$ cat src/rtl/registers_unit_mp_if.sv
// registers_unit_mp_if -- bundle of the register-file read, write, scoreboard,
// debug and observation signals. The slave modport is the register unit; the
// master modport is whatever drives it (pipeline or testbench).
interface registers_unit_mp_if #(
   parameter int XLEN = 32,
   parameter int NREG = 32,
   parameter int NRD  = 2
);
   localparam int AW = $clog2(NREG);

   // read ports
   logic [NRD*AW-1:0]   RdAddr;
   logic [NRD*XLEN-1:0] RdData;

   // write port
   logic                RUWr;
   logic [AW-1:0]       WrAddr;
   logic [XLEN-1:0]     WrData;

   // scoreboard
   logic                IssueVld;
   logic [AW-1:0]       IssueRd;
   logic [NREG-1:0]     Busy;

   // debug read channel
   logic                DbgReq;
   logic [AW-1:0]       DbgAddr;
   logic                DbgAck;
   logic [XLEN-1:0]     DbgData;

   // observation tap
   logic [XLEN-1:0]     ObsReg;

   modport slave (
      input  RdAddr,
      input  RUWr,
      input  WrAddr,
      input  WrData,
      input  IssueVld,
      input  IssueRd,
      input  DbgReq,
      input  DbgAddr,
      output RdData,
      output Busy,
      output DbgAck,
      output DbgData,
      output ObsReg
   );

   modport master (
      output RdAddr,
      output RUWr,
      output WrAddr,
      output WrData,
      output IssueVld,
      output IssueRd,
      output DbgReq,
      output DbgAddr,
      input  RdData,
      input  Busy,
      input  DbgAck,
      input  DbgData,
      input  ObsReg
   );
endinterface

$ cat src/rtl/registers_unit_mp.sv
// registers_unit_mp -- multi-port architectural register file with a
// pending-write scoreboard, a handshaked debug read channel and a fixed
// observation tap. Register 0 is hard-wired to zero; register 2 resets to
// SP_INIT (stack pointer).
//
// Optional feature: define RU_BYPASS_EN to forward a same-cycle write to every
// read port, the observation tap and the debug capture. Without it those paths
// return the stored value and a write becomes visible the cycle after its edge.
module registers_unit_mp #(
   parameter int XLEN    = 32,
   parameter int NREG    = 32,
   parameter int NRD     = 2,
   parameter int SP_INIT = 1024,
   parameter int OBS_IDX = 10
) (
   input  logic                Clk,
   input  logic                Rst,
   registers_unit_mp_if.slave  bus
);
   localparam int AW = $clog2(NREG);

   // Debug FSM encoding
   localparam logic [1:0] ST_IDLE  = 2'd0;
   localparam logic [1:0] ST_ACK   = 2'd1;
   localparam logic [1:0] ST_DRAIN = 2'd2;

   // ------------------------------------------------------------------
   // Storage and per-register views
   // ------------------------------------------------------------------
   // reg_val: the stored contents; rd_view: what any reader sees this cycle
   // (stored value, or the in-flight write data when forwarding is built in).
   logic [XLEN-1:0] reg_val [NREG];
   logic [XLEN-1:0] rd_view [NREG];
   logic [NREG-1:0] wr_hit;

   genvar gi;
   generate
      for (gi = 0; gi < NREG; gi++) begin : g_reg
         if (gi == 0) begin : g_zero
            // index 0 holds no state and never reports a write hit
            assign wr_hit[gi]  = 1'b0;
            assign reg_val[gi] = '0;
            assign rd_view[gi] = '0;
         end else begin : g_store
            logic [XLEN-1:0] data_q;

            assign wr_hit[gi]  = bus.RUWr && (bus.WrAddr == AW'(gi));
            assign reg_val[gi] = data_q;

            // Register storage: async reset to its architectural reset value,
            // then load WrData whenever this index is the write target.
            always_ff @(posedge Clk or posedge Rst) begin
               if (Rst) begin
                  data_q <= (gi == 2) ? XLEN'(SP_INIT) : '0;
               end else if (wr_hit[gi]) begin
                  data_q <= bus.WrData;
               end
            end

`ifdef RU_BYPASS_EN
            assign rd_view[gi] = wr_hit[gi] ? bus.WrData : data_q;
`else
            assign rd_view[gi] = data_q;
`endif
         end
      end
   endgenerate

   // ------------------------------------------------------------------
   // Combinational read ports and observation tap
   // ------------------------------------------------------------------
   generate
      for (gi = 0; gi < NRD; gi++) begin : g_rd
         assign bus.RdData[gi*XLEN +: XLEN] = rd_view[bus.RdAddr[gi*AW +: AW]];
      end
   endgenerate

   assign bus.ObsReg = rd_view[OBS_IDX];

   // ------------------------------------------------------------------
   // Scoreboard
   // ------------------------------------------------------------------
   logic [NREG-1:0] busy_q;
   logic [NREG-1:0] busy_d;
   logic [NREG-1:0] set_mask;
   logic [NREG-1:0] clr_mask;

   // Next scoreboard: clear the retiring writer, then set the new producer so
   // that a same-edge issue and write to one index leaves it pending.
   always_comb begin
      set_mask = '0;
      clr_mask = '0;
      if (bus.IssueVld) begin
         set_mask = NREG'(1) << bus.IssueRd;
      end
      if (bus.RUWr) begin
         clr_mask = NREG'(1) << bus.WrAddr;
      end
      busy_d    = (busy_q & ~clr_mask) | set_mask;
      busy_d[0] = 1'b0;
   end

   // Scoreboard state register
   always_ff @(posedge Clk or posedge Rst) begin
      if (Rst) begin
         busy_q <= '0;
      end else begin
         busy_q <= busy_d;
      end
   end

   assign bus.Busy = busy_q;

   // ------------------------------------------------------------------
   // Debug read channel
   // ------------------------------------------------------------------
   logic [1:0]      dbg_state_q;
   logic [1:0]      dbg_state_d;
   logic [XLEN-1:0] dbg_data_q;
   logic [XLEN-1:0] dbg_data_d;

   // Debug FSM next state: capture on a request seen in IDLE, acknowledge for
   // one cycle, then wait for the requester to drop DbgReq before rearming.
   always_comb begin
      dbg_state_d = dbg_state_q;
      dbg_data_d  = dbg_data_q;
      case (dbg_state_q)
         ST_IDLE: begin
            if (bus.DbgReq) begin
               dbg_data_d  = rd_view[bus.DbgAddr];
               dbg_state_d = ST_ACK;
            end
         end
         ST_ACK: begin
            dbg_state_d = ST_DRAIN;
         end
         ST_DRAIN: begin
            if (!bus.DbgReq) begin
               dbg_state_d = ST_IDLE;
            end
         end
         default: begin
            dbg_state_d = ST_IDLE;
         end
      endcase
   end

   // Debug FSM and capture registers; reset aborts any open transaction.
   always_ff @(posedge Clk or posedge Rst) begin
      if (Rst) begin
         dbg_state_q <= ST_IDLE;
         dbg_data_q  <= '0;
      end else begin
         dbg_state_q <= dbg_state_d;
         dbg_data_q  <= dbg_data_d;
      end
   end

   assign bus.DbgAck  = (dbg_state_q == ST_ACK);
   assign bus.DbgData = dbg_data_q;

endmodule

$ cat src/flat_wrapper.sv
// flat-port wrapper written by rule: the top's interface ports become plain ports
module registers_unit_mp_flat 
#(
   parameter int XLEN    = 32,
   parameter int NREG    = 32,
   parameter int NRD     = 2,
   parameter int SP_INIT = 1024,
   parameter int OBS_IDX = 10
)
  (Clk, Rst, bus_RdAddr, bus_RUWr, bus_WrAddr, bus_WrData, bus_IssueVld, bus_IssueRd, bus_DbgReq, bus_DbgAddr, bus_RdData, bus_Busy, bus_DbgAck, bus_DbgData, bus_ObsReg);
  registers_unit_mp_if #(.XLEN(XLEN), .NREG(NREG), .NRD(NRD)) bus_i ();
  input  logic Clk;
  input  logic Rst;
  input wire logic [$bits(bus_i.RdAddr)-1:0] bus_RdAddr;
  input wire logic [$bits(bus_i.RUWr)-1:0] bus_RUWr;
  input wire logic [$bits(bus_i.WrAddr)-1:0] bus_WrAddr;
  input wire logic [$bits(bus_i.WrData)-1:0] bus_WrData;
  input wire logic [$bits(bus_i.IssueVld)-1:0] bus_IssueVld;
  input wire logic [$bits(bus_i.IssueRd)-1:0] bus_IssueRd;
  input wire logic [$bits(bus_i.DbgReq)-1:0] bus_DbgReq;
  input wire logic [$bits(bus_i.DbgAddr)-1:0] bus_DbgAddr;
  output wire logic [$bits(bus_i.RdData)-1:0] bus_RdData;
  output wire logic [$bits(bus_i.Busy)-1:0] bus_Busy;
  output wire logic [$bits(bus_i.DbgAck)-1:0] bus_DbgAck;
  output wire logic [$bits(bus_i.DbgData)-1:0] bus_DbgData;
  output wire logic [$bits(bus_i.ObsReg)-1:0] bus_ObsReg;
  assign bus_i.RdAddr = bus_RdAddr;
  assign bus_i.RUWr = bus_RUWr;
  assign bus_i.WrAddr = bus_WrAddr;
  assign bus_i.WrData = bus_WrData;
  assign bus_i.IssueVld = bus_IssueVld;
  assign bus_i.IssueRd = bus_IssueRd;
  assign bus_i.DbgReq = bus_DbgReq;
  assign bus_i.DbgAddr = bus_DbgAddr;
  assign bus_RdData = bus_i.RdData;
  assign bus_Busy = bus_i.Busy;
  assign bus_DbgAck = bus_i.DbgAck;
  assign bus_DbgData = bus_i.DbgData;
  assign bus_ObsReg = bus_i.ObsReg;
  registers_unit_mp #(.XLEN(XLEN), .NREG(NREG), .NRD(NRD), .SP_INIT(SP_INIT), .OBS_IDX(OBS_IDX)) u_core (.Clk(Clk), .Rst(Rst), .bus(bus_i));
endmodule
$ cat config.mk
export PLATFORM = ihp-sg13g2
export DESIGN_NAME = registers_unit_mp_flat
export DESIGN_NICKNAME = d
export VERILOG_FILES = /design/src/rtl/registers_unit_mp_if.sv /design/src/rtl/registers_unit_mp.sv /design/src/flat_wrapper.sv
export SDC_FILE = /design/constraint.sdc
export NUM_CORES = 2
export LEC_CHECK = 0
export ABC_AREA = 1
export ABC_CLOCK_PERIOD_IN_PS = 18500
export BUFFER_PORTS_ARGS = -buffer_cell sg13g2_buf_2
export CORE_MARGIN = 22
export CORE_UTILIZATION = 35
export DETAILED_ROUTE_END_ITERATION = 7
export PLACE_DENSITY = 0.53
export SYNTH_ARGS = -nofsm -noshare
export SYNTH_HDL_FRONTEND = slang
export SYNTH_SLANG_ARGS = --single-unit
$ cat constraint.sdc
create_clock -name Clk -period 18.5 [get_ports Clk]
set_input_delay 1.85 -clock Clk [delete_from_list [all_inputs] [get_ports Clk]]
set_output_delay 1.85 -clock Clk [all_outputs]
set_load 0.02 [all_outputs]
==> impl_metrics.ini <==
[run_status]
outcome = complete, but fails checks
failed_checks = max-fanout violations

[clock_network]
cts_root_buf = buf_16
cts_buffer_depth = 4
numCtsBuffers = 182
h-tree-depth = 5
cts_hold_buffers = 0
cts.sinks = 1057
cts_tree = built
clk_latency_ns = 0.46
post_cts_resized = 0
postCtsSetupRepairBufs = 0
path_clk_slew_ns = 0.02

[timing]
hold_viol_final = 0
relSlewSlack_pct = 68.1
min_period_ns = 6.73
drv_fanout = 1
fin_ws_ns = 11.77
tightest_slew_ns = 0.799
clock_skew_ns = 0.0179
setup_tns_ns = 0
setup_viol = 0
hold_slack_ns = 0.286
max_freq_ghz = 0.149
slew_violations = 0
rsz0062_at_grt = false
period_share_pct = 36.4

[floorplan]
start_util_pct = 35.2
pin_count = 223
core_sq_um = 390000
taps = 0
die_h_um = 670
rows = 165
die_w_um = 670
die_area_sq_um = 449000

[synth]
ys_seq_area_share_pct = 37.8
yosysMostFrequentCell = nand2_1
yosys.area.top_type = dfrbpq_1
synth.top_cell.area_share_pct = 37.8
yosys.cell_types.count = 33
yosys-top-cells-count = 2174 x nand2_1, 2025 x o21ai_1, 1340 x a21oi_1
yosysWarningCount = 1
avgSynthCellArea_sq_um = 13.4
syn_inst = 10300
ys_ff_latch = 1057
netlist_top_cells_area = dfrbpq_1 38%, o21ai_1 13%, nand2_1 12%, a21oi_1 8.9%, buf_8 6.6%
synth_nets = 10300
netlist_area_sq_um = 137000
ys.flop_type = dfrbpq_1

[min_path]
hp-class = reg -> reg

[worst_setup_path]
cpMostUsedCell = buf_1
crit_chain = buf_2 > buf_1 > buf_1 > buf_1 > buf_1 > buf_1 > buf_1 > buf_1 > buf_1 > buf_1 > buf_1 > a21oi_1 > o21ai_1 > a21oi_1 > nand3b_1 > nand3_1 > nand2_1 > buf_2
critPathBufInv = 12
crit_required_ns = 16.65
crit_family = buffers and inverters
criticalPathCategory = in -> out
worst_path_max_delay_cell = buf_1
cp-end-kind = output port
cp_slowest_stage_delay_ns = 0.32
cp.arrival_ns = 4.88
crit_path_start_kind = input pin
cp_max_fo = 8

[routing]
drt_wl_total_mm = 472
vias = 78200
ant_nets = 0
drc_errors = 0
drtIter0Drc = 7563
wl_per_cell_um = 44.5
dr.pass1.iters = 6
wl_metal4_mm = 46.7
wl_metal3_mm = 221
vias_per_cell = 7.36
wl_metal2_mm = 202

[pwr]
p_per_area_nw_per_um2 = 54.5
leakagePower_nw = 16400
p_total_mw = 7.47
peakVddDrop_uv = 3490

[layout]
layout-drive-gt1-share_pct = 4.70
nFillCells = 26000
final_nets = 10700
area_delta_synth_final_pct = -0.168
final_cells = 10600

[grt]
grt_pass1_wl_mm = 651
grt_pass1_vias = 71900
grt_max_degree = 17
grt_antenna_before_repair = 14
overflow = 0
globalRouteTotalUtil_pct = 13.1

[placed_design]
hpwlAfterDp_mm = 372
port_buffers = 221
post-place-ws_ns = 11.88
routabilityCongestion = 0.540
dp_cells = 10400

[job]
cap_viol_max_count = 0
==> worst paths after layout <==
check	from	endpoint	slack, ns	cells past startpoint
max in group asynchronous	Rst	u_core.bus.ObsReg[29]$_DFFE_PP0P_	13.75	13
worst max register to register	u_core.dbg_state_q[0]$_DFFE_PP0P_	u_core.bus.DbgData[1]$_DFFE_PP0P_	16.40	7
min in group asynchronous	Rst	u_core.bus.DbgData[1]$_DFFE_PP0P_	1.69	2
worst max-delay path	bus_RdAddr[2]	bus_RdData[12]	11.77	18
worst min register to register	u_core.g_reg[8].g_store.data_q[16]$_DFFE_PP0P_	u_core.g_reg[8].g_store.data_q[16]$_DFFE_PP0P_	0.29	2
worst min-delay path	u_core.g_reg[8].g_store.data_q[16]$_DFFE_PP0P_	u_core.g_reg[8].g_store.data_q[16]$_DFFE_PP0P_	0.29	2
==> cell families (layout without fill, tap and decap cells) <==
kind of cell	count (synthesis)	count (layout)	synth area share, %
buffers and inverters	2150	2513	18.2
and+or+nand+nor	3542	3542	20.5
other	1	3	0.00529
AOI/OAI and AO/OA	3510	3510	23.6
DFF	1057	1057	37.8
==> cell usage in the layout (no fill, tap or decap), drive strengths merged <==
cell type / n
nand2: 2207
nand3b: 36
nor3: 87
a22oi: 52
tielo: 1
or2: 8
and2: 13
antennanp: 2
nor4: 4
o21ai: 2025
nor2b: 23
dfrbpq: 1057
nand3: 720
a221oi: 22
and3: 7
buf: 1865
inv: 648
nand2b: 98
a21oi: 1354
a21o: 57
nor2: 299
nand4: 40
==> metrics by stage <==
stage	util (%)	area, sq um
after floorplan	-	137000
after global placement	32.9	128000
after detailed placement	32.9	128000
after CTS	35.1	137000
after global routing	35.1	137000
final	35.1	137000
==> tightest hold or removal path, delay by kind of cell (launching register included) <==
family	cells	cell delay [ns]
AO/OA/AOI/OAI	1	0.04
flip-flops	1	0.17
AND/OR/NAND/NOR	1	0.04
==> state kept, by name, summed over array words and instances (netlist names) <==
| signal | cells |
|---|---|
| u_core.dbg_state_q | 2 |
| u_core.bus.ObsReg | 32 |
| u_core.bus.Busy | 31 |
| u_core.bus.DbgData | 32 |
| u_core.g.g_store.data_q | 960 |
==> cell type report <==
cell class / count / area [sq um] / area share, %
diodes: 2 / 10.9 / 0.00795
clock buffers: 188 / 8530 / 6.23
clock inverters: 1 / 5.44 / 0.00398
inverters: 647 / 3620 / 2.64
multi-input cells: 7052 / 60400 / 44.1
flip-flops and latches: 1057 / 51800 / 37.8
tie cells: 1 / 7.26 / 0.00530
repair buffers: 1677 / 12600 / 9.18
==> layer usage <==
metal   GRT usage (%)  share of wire [%]
Metal2           29.4                 43
Metal3           22.1                 47
Metal4           1.34                9.9
Metal5          0.111               0.50
==> report_power, final <==
part,total (mW),internal (mW),switching [mW]
combinational,1.19,0.381,0.806
clock,2.29,1.48,0.797
sequential,3.99,3.70,0.291
Note: power is estimated with default switching activity, not from simulation.
